**src/rtl/serial_adder_if.sv**
```systemverilog
// Request/result bundle of the digit-serial adder.
interface serial_adder_if #(
    parameter int WIDTH = 8
);
    logic             start_i;
    logic             sub_i;
    logic [WIDTH-1:0] a_i;
    logic [WIDTH-1:0] b_i;
    logic             carry_i;
    logic             busy_o;
    logic             done_o;
    logic [WIDTH-1:0] sum_o;
    logic             carry_o;
    logic             overflow_o;
    logic             zero_o;

    modport master (
        output start_i, sub_i, a_i, b_i, carry_i,
        input  busy_o, done_o, sum_o, carry_o, overflow_o, zero_o
    );

    modport slave (
        input  start_i, sub_i, a_i, b_i, carry_i,
        output busy_o, done_o, sum_o, carry_o, overflow_o, zero_o
    );
endinterface

```
**src/rtl/serial_adder.sv**
```systemverilog
// Digit-serial adder/subtractor: adds DIGIT bits per clock, LSB slice first,
// and publishes the whole result (sum, carry, overflow, zero) at once.
module serial_adder #(
    parameter int WIDTH = 8,
    parameter int DIGIT = 1
) (
    input  logic           clk_i,
    input  logic           rst_n_i,
    serial_adder_if.slave  bus
);
    localparam int N  = WIDTH / DIGIT;
    localparam int CW = (N > 1) ? $clog2(N) : 1;

    typedef enum logic [1:0] {S_IDLE, S_RUN, S_DONE} state_t;

    state_t           r_state;
    logic [WIDTH-1:0] r_a;      // operand A, shifted right one slice per cycle
    logic [WIDTH-1:0] r_b;      // operand B (already inverted for subtract)
    logic [WIDTH-1:0] r_acc;    // partial sum, filled from the MSB end
    logic             r_cy;     // carry between slices
    logic [CW-1:0]    r_cnt;    // slices already added
    logic [WIDTH-1:0] r_sum;
    logic             r_carry;
    logic             r_ovf;
    logic             r_zero;
    logic             r_busy;
    logic             r_done;

    logic [DIGIT-1:0] w_slice;
    logic             w_cmsb;   // carry into the top bit of the current slice
    logic             w_cout;   // carry out of the current slice
    logic [WIDTH-1:0] w_slice_ext;
    logic [WIDTH-1:0] w_acc_nxt;
    logic             w_accept;

    // Ripple-add the lowest DIGIT bits of the working operands
    always_comb begin
        logic c;
        c       = r_cy;
        w_slice = '0;
        w_cmsb  = r_cy;
        for (int i = 0; i < DIGIT; i++) begin
            w_cmsb     = c;
            w_slice[i] = r_a[i] ^ r_b[i] ^ c;
            c          = (r_a[i] & r_b[i]) | (c & (r_a[i] ^ r_b[i]));
        end
        w_cout = c;
    end

    // New slice enters at the top; after N slices the LSB slice sits at bit 0
    assign w_slice_ext = WIDTH'(w_slice);
    assign w_acc_nxt   = (r_acc >> DIGIT) | (w_slice_ext << (WIDTH - DIGIT));

    // Start is only honoured when no operation is in flight
    assign w_accept = bus.start_i && ((r_state == S_IDLE) || (r_state == S_DONE));

    // Control FSM plus datapath; results only change on the final slice
    always_ff @(posedge clk_i or negedge rst_n_i) begin
        if (!rst_n_i) begin
            r_state <= S_IDLE;
            r_a     <= '0;
            r_b     <= '0;
            r_acc   <= '0;
            r_cy    <= 1'b0;
            r_cnt   <= '0;
            r_sum   <= '0;
            r_carry <= 1'b0;
            r_ovf   <= 1'b0;
            r_zero  <= 1'b1;
            r_busy  <= 1'b0;
            r_done  <= 1'b0;
        end else begin
            r_done <= 1'b0;
            case (r_state)
                S_IDLE, S_DONE: begin
                    if (w_accept) begin
                        // Subtract is A + ~B + ~borrow; carry chain starts fresh
                        r_a     <= bus.a_i;
                        r_b     <= bus.sub_i ? ~bus.b_i : bus.b_i;
                        r_cy    <= bus.carry_i ^ bus.sub_i;
                        r_acc   <= '0;
                        r_cnt   <= '0;
                        r_busy  <= 1'b1;
                        r_state <= S_RUN;
                    end else begin
                        r_state <= S_IDLE;
                    end
                end
                S_RUN: begin
                    r_a   <= r_a >> DIGIT;
                    r_b   <= r_b >> DIGIT;
                    r_cy  <= w_cout;
                    r_acc <= w_acc_nxt;
                    r_cnt <= r_cnt + CW'(1);
                    if (r_cnt == CW'(N - 1)) begin
                        r_sum   <= w_acc_nxt;
                        r_carry <= w_cout;
                        r_ovf   <= w_cmsb ^ w_cout;
                        r_zero  <= (w_acc_nxt == '0);
                        r_busy  <= 1'b0;
                        r_done  <= 1'b1;
                        r_state <= S_DONE;
                    end
                end
                default: begin
                    r_busy  <= 1'b0;
                    r_state <= S_IDLE;
                end
            endcase
        end
    end

    assign bus.busy_o     = r_busy;
    assign bus.done_o     = r_done;
    assign bus.sum_o      = r_sum;
    assign bus.carry_o    = r_carry;
    assign bus.overflow_o = r_ovf;
    assign bus.zero_o     = r_zero;
endmodule

```
**src/flat_wrapper.sv**
```systemverilog
// flat-port wrapper written by rule: the top's interface ports become plain ports
module serial_adder_flat 
#(
    parameter int WIDTH = 8,
    parameter int DIGIT = 1
)
  (clk_i, rst_n_i, bus_start_i, bus_sub_i, bus_a_i, bus_b_i, bus_carry_i, bus_busy_o, bus_done_o, bus_sum_o, bus_carry_o, bus_overflow_o, bus_zero_o);
  serial_adder_if #(.WIDTH(WIDTH)) bus_i ();
  input  logic clk_i;
  input  logic rst_n_i;
  input wire logic [$bits(bus_i.start_i)-1:0] bus_start_i;
  input wire logic [$bits(bus_i.sub_i)-1:0] bus_sub_i;
  input wire logic [$bits(bus_i.a_i)-1:0] bus_a_i;
  input wire logic [$bits(bus_i.b_i)-1:0] bus_b_i;
  input wire logic [$bits(bus_i.carry_i)-1:0] bus_carry_i;
  output wire logic [$bits(bus_i.busy_o)-1:0] bus_busy_o;
  output wire logic [$bits(bus_i.done_o)-1:0] bus_done_o;
  output wire logic [$bits(bus_i.sum_o)-1:0] bus_sum_o;
  output wire logic [$bits(bus_i.carry_o)-1:0] bus_carry_o;
  output wire logic [$bits(bus_i.overflow_o)-1:0] bus_overflow_o;
  output wire logic [$bits(bus_i.zero_o)-1:0] bus_zero_o;
  assign bus_i.start_i = bus_start_i;
  assign bus_i.sub_i = bus_sub_i;
  assign bus_i.a_i = bus_a_i;
  assign bus_i.b_i = bus_b_i;
  assign bus_i.carry_i = bus_carry_i;
  assign bus_busy_o = bus_i.busy_o;
  assign bus_done_o = bus_i.done_o;
  assign bus_sum_o = bus_i.sum_o;
  assign bus_carry_o = bus_i.carry_o;
  assign bus_overflow_o = bus_i.overflow_o;
  assign bus_zero_o = bus_i.zero_o;
  serial_adder #(.WIDTH(WIDTH), .DIGIT(DIGIT)) u_core (.clk_i(clk_i), .rst_n_i(rst_n_i), .bus(bus_i));
endmodule
```
**config.mk**
```make
export PLATFORM = asap7
export DESIGN_NAME = serial_adder_flat
export DESIGN_NICKNAME = d
export VERILOG_FILES = /design/src/rtl/serial_adder_if.sv /design/src/rtl/serial_adder.sv /design/src/flat_wrapper.sv
export SDC_FILE = /design/constraint.sdc
export NUM_CORES = 1
export LEC_CHECK = 0
export CAP_MARGIN = 20
export CORE_MARGIN = 1
export CORE_UTILIZATION = 40
export CORNER = BC
export DETAILED_ROUTE_END_ITERATION = 16
export DONT_BUFFER_PORTS = 1
export HOLD_SLACK_MARGIN = 10.0
export PLACE_DENSITY_LB_ADDON = 0.2
export SLEW_MARGIN = 20
export SYNTH_ARGS = -nofsm -noshare
export SYNTH_HDL_FRONTEND = slang
export SYNTH_SLANG_ARGS = --single-unit
```
**constraint.sdc**
```tcl
# times in ps, capacitances in fF
create_clock -name clk_i -period 330 [get_ports clk_i]
set_clock_uncertainty 5 [all_clocks]
set_input_delay 16.5 -clock clk_i [delete_from_list [all_inputs] [get_ports clk_i]]
set_output_delay 16.5 -clock clk_i [all_outputs]
set_load 0.5 [all_outputs]
```
Word level (Yosys, flattened, before mapping)
Cells that the tools add are included.
Widths: inputs -> output; s select.
- $add $sub $neg: 1
- equal/unequal tests: 5
- mux-type cells: 19
- bitwise logic cells: 9
- reductions and logical operators: 9
- operator list (operator ; number):
    $pmux 8 s2 ; 3
    $mux 8 ; 4
    $logic_not 8->1 ; 1
    $not 8->8 ; 1
    $or 7x8->8 ; 1
    $mux 1 ; 6
    $pmux 3 s2 ; 1
    $reduce_and 2->1 ; 3
    $ne 2x1->1 const B ; 2
    $pmux 1 s2 ; 2
    $pmux 2 s2 ; 1
    $xor 1x1->1 ; 4
    $add 3x1->3 const B ; 1
    $eq 3x3->1 const B ; 1
    $mux 3 ; 1
    $and 1x1->1 ; 2
    $eq 2x1->1 const B ; 1
    $eq 2x2->1 const B ; 1
    $logic_not 2->1 ; 1
    $mux 2 ; 1
    $reduce_bool 2->1 ; 1
    $reduce_or 2->1 ; 1
    $logic_and 1x1->1 ; 1
    $logic_or 1x1->1 ; 1
    $or 1x1->1 ; 1
- register bits: 43
- bits of input ports: 21
- output and inout port bits: 13
- logic and storage cells: 55

Longest topological paths before layout
Gate-level depths: netlist (run 1).
- depth after elaboration: 5
- gate-level depth with buffers: 5
- depth with buffers taken out: 4

Least setup slack after synthesis (run 1)
Ideal clock, no wire load.
- path kind: reg-to-reg
- start: register u_core.r_cy
- end: register u_core.r_zero, in the netlist u_core.bus.zero_o
- setup time: 14.6 ps
- data arrival time: 153.6 ps
- required time: 310.4 ps
- path slack: 156.8 ps
- stages on the path, launching flop included: 5
- path buffers: 0
- cells stage by stage: DFFASRHQNx1 > FAx1 > INVx1 > AND5x1 > OA21x2
- word-level cells in the longest chain between the ends: 3
- ends and longest elaborated chain (what ; line ; text):
    start: declaration ; serial_adder.sv:20 ; logic r_cy;
    start signal: assignment ; serial_adder.sv:80 ; r_cy <= bus.carry_i ^ bus.sub_i;
    start signal: assignment ; serial_adder.sv:92 ; r_cy <= w_cout;
    $xor 1x1->1 ; serial_adder.sv:44 ; w_slice[i] = r_a[i] ^ r_b[i] ^ c;
    net u_core.w_slice ; serial_adder.sv:29 ; logic [DIGIT-1:0] w_slice;
    $or 7x8->8 ; serial_adder.sv:52 ; assign w_acc_nxt = (r_acc >> DIGIT) | (w_slice_ext << (WIDTH - DIGIT));
    $logic_not 8->1 ; serial_adder.sv:99 ; r_zero <= (w_acc_nxt == '0);
    end signal: assignment ; serial_adder.sv:99 ;
    end: declaration ; serial_adder.sv:25 ; logic r_zero;
The timed path passes the listed nets, and every way through them passes these cells.
A chain may end at the register's enable or synchronous reset.

Final worst setup path (run 1)
- start: register u_core.r_state[0]
- end: register u_core.r_a[2]
- word-level cells in the longest chain between the ends: 5
- ends and longest elaborated chain (what ; line ; text):
    start: declaration ; serial_adder.sv:16 ; state_t r_state;
    start signal: assignment ; serial_adder.sv:60 ; r_state <= S_IDLE;
    start signal: assignment ; serial_adder.sv:84 ; r_state <= S_RUN;
    start signal: assignment ; serial_adder.sv:86 ; r_state <= S_IDLE;
    $eq 2x2->1 / $logic_not 2->1 (equally long branches) ; serial_adder.sv:55, serial_adder.sv:74 ;
    $logic_or 1x1->1 ; serial_adder.sv:55 ; assign w_accept = bus.start_i && ((r_state == S_IDLE) || (r_state == S_DONE));
    $logic_and 1x1->1 ; serial_adder.sv:55 ;
    $ne 2x1->1 (no line) ; n/a ;
    $reduce_and 2->1 (no line) ; n/a ;
    end signal: assignment ; serial_adder.sv:78 ; r_a <= bus.a_i;
    end signal: assignment ; serial_adder.sv:90 ; r_a <= r_a >> DIGIT;
    end: declaration ; serial_adder.sv:17 ; logic [WIDTH-1:0] r_a;
Parallel ways exist; a longest one is shown, timed or not.

==> results of run 1 <==
-- per-stage QoR --
| stage | hold WS, ps | cell area, µm² | power [mW] | utilization (%) | setup slack, ps |
|---|---|---|---|---|---|
| after detailed placement | -4.09 | 32.8 | 0.751 | 45.3 | 111 |
| after floorplan | -14.3 | 32.0 | 0.735 | - | 157 |
| after CTS | 10.3 | 37.5 | 0.921 | 51.8 | 100 |
| after global routing | 10.1 | 37.6 | 0.952 | 51.9 | 88.4 |
| final | 11.5 | 37.6 | 0.919 | 51.9 | 94.7 |
| after global placement | -4.00 | 32.8 | 0.747 | 45.3 | 112 |
-- area by class of cell --
class / count / area, µm²
repair buffers: 56 / 4.11
flip-flops and latches: 42 / 15.9
multi-input cells: 93 / 11.4
fillers: 387 / 34.8
inverters: 38 / 1.66
clock buffers: 8 / 0.846
tie cells: 42 / 1.84
well taps: 62 / 1.81
-- layer usage --
metal,vias to the layer above,part of all wire [%],wire length [µm]
M4,19,9.2,51
M7,-,0,0
M5,0,2.4,13
M6,0,0,0
M1,785,-,-
M3,122,50,278
M2,1191,38,210
-- cells in the final DEF, fill, tap and decap left out, drive strengths merged --
cell	synthesis	routed
AND2	2	2
AND3	8	8
AND4	11	11
AND5	1	1
AO21	14	14
AO221	7	7
AO31	3	3
AO32	11	11
AOI21	8	8
BUF	15	64
DFFASRHQN	42	42
FA	1	1
INV	38	38
NAND2	1	1
NOR2	1	1
NOR3	1	1
OA21	1	1
OA211	1	1
OA31	2	2
OAI22	7	7
OR2	1	1
OR3	2	2
TIEHI	1	42
XNOR2	1	1
XOR2	9	9
-- logic make-up (layout without fill, tap and decap cells) --
kind of cell / after synthesis / count (layout) / share of synthesized area [%]
AOI/OAI and AO/OA: 54 / 54 / 22.6
buffers and inverters: 53 / 102 / 9.59
DFF: 42 / 42 / 52.7
and+or+nand+nor: 28 / 28 / 9.02
xor gates and xnor gates: 10 / 10 / 5.30
adders and majority gates: 1 / 1 / 0.675
other: 1 / 42 / 0.145
-- worst min path at each step --
stage | slack [ps] | start | end | depth (start not counted)
2_1_floorplan | -14 | rst_n_i | u_core.bus.zero_o | 0
3_3_place_gp | -4 | rst_n_i | u_core.r_a[7] | 0
3_5_place_dp | -4 | rst_n_i | u_core.r_a[7] | 0
4_1_cts | 10 | bus_sub_i | u_core.r_b[5] | 4
5_1_grt | 10 | bus_sub_i | u_core.r_b[1] | 4
6_report | 11 | bus_sub_i | u_core.r_b[1] | 4
-- power by group through the flow --
stage               clock network, mW  registers, mW  logic, mW
floorplan                           0          0.371      0.364
global placement                    0          0.390      0.357
detailed placement                  0          0.391      0.359
CTS                             0.123          0.385      0.413
global route                    0.127          0.390      0.434
finish                          0.120          0.385      0.414
-- sequential cells by signal, summed over array words and instances, names as in the netlist --
name	cells
u_core.bus.sum_o	8
u_core.r_a	8
u_core.r_b	8
u_core.r_acc	7
u_core.r_cnt	3
u_core.r_state	2
u_core.bus.busy_o	1
u_core.bus.carry_o	1
u_core.bus.done_o	1
u_core.bus.overflow_o	1
u_core.bus.zero_o	1
u_core.r_cy	1
-- what timing repair did --
action	in CTS	in global routing
endpoints found under the setup margin	0	0
hold endpoints to repair	61	2
hold buffers	53	1
-- worst max-delay path: cells and delay by family (launching register included) --
| family | cells | cell delay (ps) |
|---|---|---|
| DFF | 1 | 71 |
| AOI/OAI and AO/OA | 2 | 87 |
| buffers and inverters | 3 | 54 |
==> out/metrics.cfg, run 1 <==
[outcome]
status=finished clean

[timing]
hold_viol=0
period_needed_ps=235
finalSetupViolCount=0
max_freq_mhz=4250
finalCritPeriodShare_pct=71.3
worstMarginPinSlew_ps=99.4
rsz0062_at_grt=no
maxSlewViolCount=0
fin_setup_tns_ps=0
relSlewSlack_pct=68.9

[floorplanning]
die_height_um=10.7
core_area_um2=72.3
die_x_um=10.7
fp-row-count=31
initial_core_util_pct=41.8
dieArea_um2=114
io_pins=34

[cells_and_area]
areaGrowthSynthToFinish_pct=24.2
drive_above_1_share_pct=30.5
fin_nets=300
instances_no_fill=341
diodes=0

[drt]
drcViolationCount=0
drtIter0Drc=26
wl_per_cell_um=1.62
routed_wl_um=553
dr.pass1.iters=3
final_antenna_net_count=0
num_vias=2117
vias_per_cell=6.21

[setup_path]
crit_start=u_core.r_state[0]
endpoint_kind=flop
reg2reg_depth=5
slowest_delay_ps=71
slowest_stage=DFFASRHQNx1
critPathCapture=u_core.r_a[2]
crit_fanout=27
start_kind=flop
critPathArrivalTime_ps=258
r2r-end=u_core.r_a[2]
path_cells=INVx1, BUFx3, AOI21x1, AO221x1, BUFx2
r2r_start=u_core.r_state[0]
path_class=reg2reg
r2r_slack_ps=95
cp.required_ps=353

[pwr]
power.density_nw_per_um2=24500
pwr-share-clk_pct=13.1
p_leak_nw=15.3
combPwrFrac_pct=45.0
power.internal_mw=0.574
vdd_ir_drop_max_v=0.00509
switching_share_pct=37.5
p_sw_mw=0.344
sequentialPowerShare_pct=41.9

[clocking]
clk_latency_ps=40
clk_path_buf_depth=2
cts.clk_slew.worst_paths_ps=27
cts.repair.resized=0
numClockSinks=42
cts_made_buffers=5
htree_levels=2
clockRootBuffer=BUFx2
postCtsSetupRepairBufs=0
cts_tree=built

[job]
maxCapViolCount=0

[global_route]
grt_max_degree=28
grt_pass1_wl_um=907
grt.m4_usage_pct=2.42
gr-usage-m3_pct=13.0
grt-ovfl-total=0
grt_usage_pct=6.16
busiest_layer=M2
grt_pass1_vias=2029
use_m2_pct=13.1

[placed_design]
hpwl_um=356
gp_congestion=0.519
dp.cells=279
place.port_buffers=0

[synth]
syn_avg_cell_area_um2=0.160
synth_ff_type=DFFASRHQNx1
async_reset_ff_share_pct=100
ys.warnings.count=1
synth_cells=189
yosysMostFrequentCell=DFFASRHQNx1
yosys-top-cells-count=42 x DFFASRHQNx1, 38 x INVx1, 14 x AO21x1
ys_top_cells_by_area=DFFASRHQNx1 53%, INVx1 5.5%, XOR2x2 4.8%
synth.cell_area_um2=30.2
synth_top_area_cell=DFFASRHQNx1
yosysSeqAreaShare_pct=52.7
post_synth_num_cell_types=27
netlist.area_leader.share_pct=52.7
yosys_register_bits=42

[worst_hold_path]
hold_class=in2reg

No activity file was read; power rests on OpenSTA's default activity.
==> run 2, diff against run 1 <==
- clock period: 330 -> 215 ps (I/O delays scaled with it)
==> run 2 against run 1 <==
  * Sequential cell count stayed put
  * Setup slack worse by 82 ps
  * Worst hold slack worse by 0.14 ps
  * Highest routed layer unchanged
==> out/metrics.cfg, run 2 (synthesis results as in run 1) <==
[timing]
setup_ws_ps=12.9  ; was 94.7 ps
finalCritPeriodShare_pct=94.0  ; was 71.3%
hold_viol=0  ; unchanged
worstMarginPinSlew_ps=132  ; was 99.4 ps
rsz0062_at_grt=no  ; unchanged
whs_ps=11.3  ; was 11.5 ps
maxSlewViolCount=0  ; unchanged
fin_setup_tns_ps=0  ; unchanged
relSlewSlack_pct=58.7  ; was 68.9%
finalSetupViolCount=0  ; unchanged
max_freq_mhz=4950  ; was 4250 MHz
period_needed_ps=202  ; was 235 ps

[placed_design]
pre_cts_ws_ps=28.4  ; was 111 ps
gp_congestion=0.533  ; was 0.519
dp.cells=282  ; was 279
place.port_buffers=0  ; unchanged
hpwl_um=360  ; was 356 µm
dpl_cell_area_um2=33.1  ; was 32.8 µm²

[cells_and_area]
fin_nets=312  ; was 300
drive_above_1_share_pct=33.1  ; was 30.5%
fin_util_pct=53.3  ; was 51.9%
diodes=0  ; unchanged
instances_no_fill=352  ; was 341
stdcell_area_um2=38.5  ; was 37.6 µm²
fillCellCount=376  ; was 387
layout_common_cells=68 x BUFx2, 42 x DFFASRHQNx1, 42 x TIEHIx1, 38 x INVx1, 14 x AO21x1  ; was 60 x BUFx2, 42 x DFFASRHQNx1, 42 x TIEHIx1, 38 x INVx1, 14 x AO21x1
areaGrowthSynthToFinish_pct=27.4  ; was 24.2%
final_common_cell=BUFx2  ; unchanged

[floorplanning]
die_height_um=10.7  ; unchanged
die_x_um=10.7  ; unchanged
io_pins=34  ; unchanged
dieArea_um2=114  ; unchanged
fp-row-count=31  ; unchanged
initial_core_util_pct=41.8  ; unchanged
core_area_um2=72.3  ; unchanged

[global_route]
grt_max_degree=42  ; was 28
grt-ovfl-total=0  ; unchanged
grt_usage_pct=6.29  ; was 6.16%
grt_pass1_vias=2058  ; was 2029
grt_pass1_wl_um=919  ; was 907 µm

[drt]
final_antenna_net_count=0  ; unchanged
num_vias=2137  ; was 2117
wl_per_cell_um=1.57  ; was 1.62 µm
drtIter0Drc=94  ; was 26
vias_per_cell=6.07  ; was 6.21
routed_wl_um=553  ; unchanged
dr.pass1.iters=2  ; was 3
drcViolationCount=0  ; unchanged

[clocking]
cts.repair.resized=0  ; unchanged
postCtsSetupRepairBufs=0  ; unchanged
cts_made_buffers=5  ; unchanged
clk_path_buf_depth=2  ; unchanged
clk_latency_ps=39  ; was 40 ps
cts.clk_slew.worst_paths_ps=27  ; about the same
numClockSinks=42  ; unchanged
cts_tree=built  ; unchanged
hold_buffers=63  ; was 53
clockRootBuffer=BUFx2  ; unchanged
htree_levels=2  ; unchanged

[worst_hold_path]
hold_class=in2reg  ; unchanged

[setup_path]
path_cells=AND2x2, AOI21x1, AO32x1, BUFx2  ; was INVx1, BUFx3, AOI21x1, AO221x1, BUFx2
crit_fanout=20  ; was 27
cp.required_ps=237  ; was 353 ps
endpoint_kind=flop  ; unchanged
slowest_stage=DFFASRHQNx1  ; unchanged
cp_top_family=compound AO/OA/AOI/OAI gates  ; unchanged
path_class=reg2reg  ; unchanged
slowest_delay_ps=54  ; was 71 ps
start_kind=flop  ; unchanged
crit_buf_inv=1  ; was 3
critPathArrivalTime_ps=224  ; was 258 ps

[pwr]
power_mw=1.45  ; was 0.919 mW
p_sw_mw=0.534  ; was 0.344 mW
p_leak_nw=16.2  ; was 15.3 nW
vdd_ir_drop_max_v=0.00735  ; was 0.00509 V
combPwrFrac_pct=47.0  ; was 45.0%
switching_share_pct=36.8  ; was 37.5%
sequentialPowerShare_pct=40.1  ; was 41.9%
power.internal_mw=0.917  ; was 0.574 mW
pwr-share-clk_pct=13.0  ; was 13.1%
power.density_nw_per_um2=37700  ; was 24500 nW/µm²

[job]
maxCapViolCount=0  ; unchanged

[outcome]
status=finished clean  ; unchanged

[run 2: changes by cell type in the layout (fill, tap and decap cells not counted), sizes merged]
cell	delta
BUF	+11
[run 2: final timing paths]
check	startpoint	end	slack, ps	cells past startpoint
max in group asynchronous	rst_n_i	u_core.r_a[0]	130	6
worst max register to register	u_core.r_state[0]	u_core.r_a[7]	13	4
min in group asynchronous	rst_n_i	u_core.bus.zero_o	12	6
worst min register to register	u_core.bus.sum_o[6]	u_core.bus.sum_o[6]	35	1
worst min-delay path	bus_a_i[2]	u_core.r_a[2]	11	5
worst max-delay path	u_core.r_state[0]	u_core.r_a[7]	13	4
[run 2: cell type report]
class / instances / area (µm²) / area share [%]
inverters: 38 / 1.66 / 4.31
repair buffers: 68 / 5.09 / 13.2
multi-input cells: 93 / 11.4 / 29.5
well taps: 62 / 1.81 / 4.69
flip-flops and latches: 42 / 15.9 / 41.3
clock buffers: 7 / 0.831 / 2.16
tie cells: 42 / 1.84 / 4.77
[run 2: worst register-to-register path: cells and delay by family, from the launching register on]
family                 cells  stage delay [ps]
AOI/OAI and AO/OA          2               86
DFF                        1               54
and+or+nand+nor            1               31
buffers and inverters      1               14
[run 2: layer usage]
| metal | vias up | share of wire (%) | GRT usage [%] | routed length, µm |
|---|---|---|---|---|
| M7 | - | 0 | 0 | 0 |
| M5 | 0 | 2.5 | 1.43 | 14 |
| M2 | 1204 | 37 | 13.1 | 207 |
| M1 | 808 | - | - | - |
| M3 | 105 | 52 | 13.5 | 286 |
| M6 | 0 | 0 | 0 | 0 |
| M4 | 20 | 8.1 | 2.45 | 45 |
[run 2: power groups by stage]
| stage | sequential [mW] | combinational, mW | clock [mW] |
|---|---|---|---|
| floorplan | 0.570 | 0.558 | 0 |
| global placement | 0.589 | 0.571 | 0 |
| detailed placement | 0.592 | 0.575 | 0 |
| CTS | 0.583 | 0.681 | 0.189 |
| global route | 0.591 | 0.718 | 0.198 |
| finish | 0.582 | 0.682 | 0.188 |
==> run 3, diff against run 2 <==
- clock period: 215 -> 240 ps (I/O delays scaled with it)
==> run 3 against run 2 <==
  * Total power decreased by 11%
  * Wire length decreased by 1.1%
  * Worst hold slack improved by 0.065 ps
  * Clock power decreased by 9.6%
  * Sequential share of layout area increased by 0.32 points
  * Via count increased by 0.23%
  * Critical path depth increased by 1
  * Critical endpoint is now u_core.r_a[6]
==> out/metrics.cfg, run 3 (synthesis results as in run 1) <==
[worst_hold_path]
worstHoldPathCells=4  ; was 5
whs_endpoint=u_core.r_b[7]  ; was u_core.r_a[2]
min_from=bus_sub_i  ; was bus_a_i[2]
hold_class=in2reg  ; unchanged

[setup_path]
endpoint_kind=flop  ; unchanged
cp.required_ps=262  ; was 237 ps
r2r_start=u_core.r_state[0]  ; unchanged
crit_fanout=20  ; unchanged
cp_top_family=compound AO/OA/AOI/OAI gates  ; unchanged
crit_start=u_core.r_state[0]  ; unchanged
slowest_delay_ps=52  ; was 54 ps
slowest_stage=DFFASRHQNx1  ; unchanged
path_class=reg2reg  ; unchanged
path_cells=BUFx3, AND2x2, AOI21x1, AO221x1, BUFx2  ; was AND2x2, AOI21x1, AO32x1, BUFx2
reg2reg_depth=5  ; was 4
start_kind=flop  ; unchanged
crit_buf_inv=2  ; was 1
r2r_slack_ps=20  ; was 13 ps
critPathArrivalTime_ps=243  ; was 224 ps
r2r-end=u_core.r_a[6]  ; was u_core.r_a[7]

[clocking]
clk_latency_ps=39  ; about the same
htree_levels=2  ; unchanged
cts_made_buffers=5  ; unchanged
clockRootBuffer=BUFx2  ; unchanged
postCtsSetupRepairBufs=0  ; unchanged
cts_tree=built  ; unchanged
cts.clk_slew.worst_paths_ps=27  ; about the same
numClockSinks=42  ; unchanged
clk_path_buf_depth=2  ; unchanged

[pwr]
switching_share_pct=36.9  ; was 36.8%
power.internal_mw=0.816  ; was 0.917 mW
sequentialPowerShare_pct=40.2  ; was 40.1%
p_leak_nw=15.9  ; was 16.2 nW
pwr-share-clk_pct=13.1  ; was 13.0%
vdd_ir_drop_max_v=0.00741  ; was 0.00735 V
p_sw_mw=0.478  ; was 0.534 mW
combPwrFrac_pct=46.6  ; was 47.0%
power.density_nw_per_um2=33800  ; was 37700 nW/µm²

[timing]
rsz0062_at_grt=no  ; unchanged
max_freq_mhz=4540  ; was 4950 MHz
hold_viol=0  ; unchanged
period_needed_ps=220  ; was 202 ps
relSlewSlack_pct=57.7  ; was 58.7%
worstMarginPinSlew_ps=135  ; was 132 ps
finalCritPeriodShare_pct=91.8  ; was 94.0%
maxSlewViolCount=0  ; unchanged
fin_setup_tns_ps=0  ; unchanged
finalSetupViolCount=0  ; unchanged

[floorplanning]
dieArea_um2=114  ; unchanged
core_area_um2=72.3  ; unchanged
die_x_um=10.7  ; unchanged
io_pins=34  ; unchanged
initial_core_util_pct=41.8  ; unchanged
fp-row-count=31  ; unchanged
die_height_um=10.7  ; unchanged

[drt]
drcViolationCount=0  ; unchanged
dr.pass1.iters=4  ; was 2
num_vias=2142  ; was 2137
vias_per_cell=6.14  ; was 6.07
routed_wl_um=547  ; was 553 µm
final_antenna_net_count=0  ; unchanged
drtIter0Drc=51  ; was 94
wl_per_cell_um=1.57  ; about the same

[placed_design]
gp_congestion=0.518  ; was 0.533
place.port_buffers=0  ; unchanged
hpwl_um=353  ; was 360 µm
dp.cells=281  ; was 282
dpl_cell_area_um2=33.0  ; was 33.1 µm²

[cells_and_area]
seq_area_um2=15.9  ; unchanged
multi_input_area_um2=11.4  ; unchanged
fillCellCount=366  ; was 376
fin_nets=309  ; was 312
drive_above_1_share_pct=32.4  ; was 33.1%
stdcell_area_um2=38.2  ; was 38.5 µm²
areaGrowthSynthToFinish_pct=26.4  ; was 27.4%
diodes=0  ; unchanged
instances_no_fill=349  ; was 352
layout_common_cells=66 x BUFx2, 42 x DFFASRHQNx1, 42 x TIEHIx1, 38 x INVx1, 14 x AO21x1  ; was 68 x BUFx2, 42 x DFFASRHQNx1, 42 x TIEHIx1, 38 x INVx1, 14 x AO21x1
fin_util_pct=52.9  ; was 53.3%
final_common_cell=BUFx2  ; unchanged

[global_route]
busiest_layer=M3  ; unchanged
grt_pass1_wl_um=918  ; was 919 µm
grt-ovfl-total=0  ; unchanged
grt_usage_pct=6.29  ; about the same
gr-usage-m3_pct=13.4  ; was 13.5%
grt.m4_usage_pct=2.67  ; was 2.45%
grt_pass1_vias=2111  ; was 2058
grt_max_degree=42  ; unchanged
use_m2_pct=13.0  ; was 13.1%

[job]
maxCapViolCount=0  ; unchanged

[outcome]
status=finished clean  ; unchanged

==> run 3: layout make-up <==
| type | count | area share (%) |
|---|---|---|
| inverters | 38 | 4.35 |
| clock buffers | 7 | 2.17 |
| multi-input cells | 93 | 29.7 |
| well taps | 62 | 4.73 |
| flip-flops and latches | 42 | 41.6 |
| repair buffers | 65 | 12.5 |
| tie cells | 42 | 4.81 |
==> run 3: worst min-delay path, cell delays in order <==
cell and delay, ps:
XOR2x2 16, BUFx2 12, AO32x1 17, BUFx2 12
==> run 3: metrics by stage <==
step / worst slack (ps) / hold WS [ps] / power [mW]
6_report: 19.8 / 11.4 / 1.29
5_1_grt: 13.1 / 10.7 / 1.34
4_1_cts: 22.7 / 10.6 / 1.29
3_5_place_dp: 36.9 / -8.78 / 1.04
3_3_place_gp: 39.4 / -8.62 / 1.03
2_1_floorplan: 66.8 / -18.8 / 1.01
==> run 3: worst max-delay path by stage <==
stage	cells past startpoint	end	slack, ps
floorplan	4	u_core.bus.zero_o	67
global route	5	u_core.r_a[6]	13
global placement	4	u_core.r_cnt[1]	39
detailed placement	4	u_core.r_cnt[1]	37
finish	5	u_core.r_a[6]	20
CTS	5	u_core.r_a[7]	23
==> run 3: metal layers <==
layer	up-vias	wire length [µm]
M1	802	-
M2	1206	200
M3	117	274
M4	17	58
M5	0	14
M6	0	0
M7	-	0
==> run 3: power groups by stage <==
stage	Combinational [mW]	Sequential (mW)	Clock, mW
floorplan	0.500	0.511	0
global placement	0.505	0.528	0
detailed placement	0.508	0.529	0
CTS	0.602	0.521	0.170
global route	0.635	0.529	0.177
finish	0.603	0.521	0.170
==> run 3: repair_timing <==
action                     4_1_cts  5_1_grt
resized for setup                0        0
setup endpoints to repair        0        0
hold endpoints to repair        61        0
hold buffers                    61        0
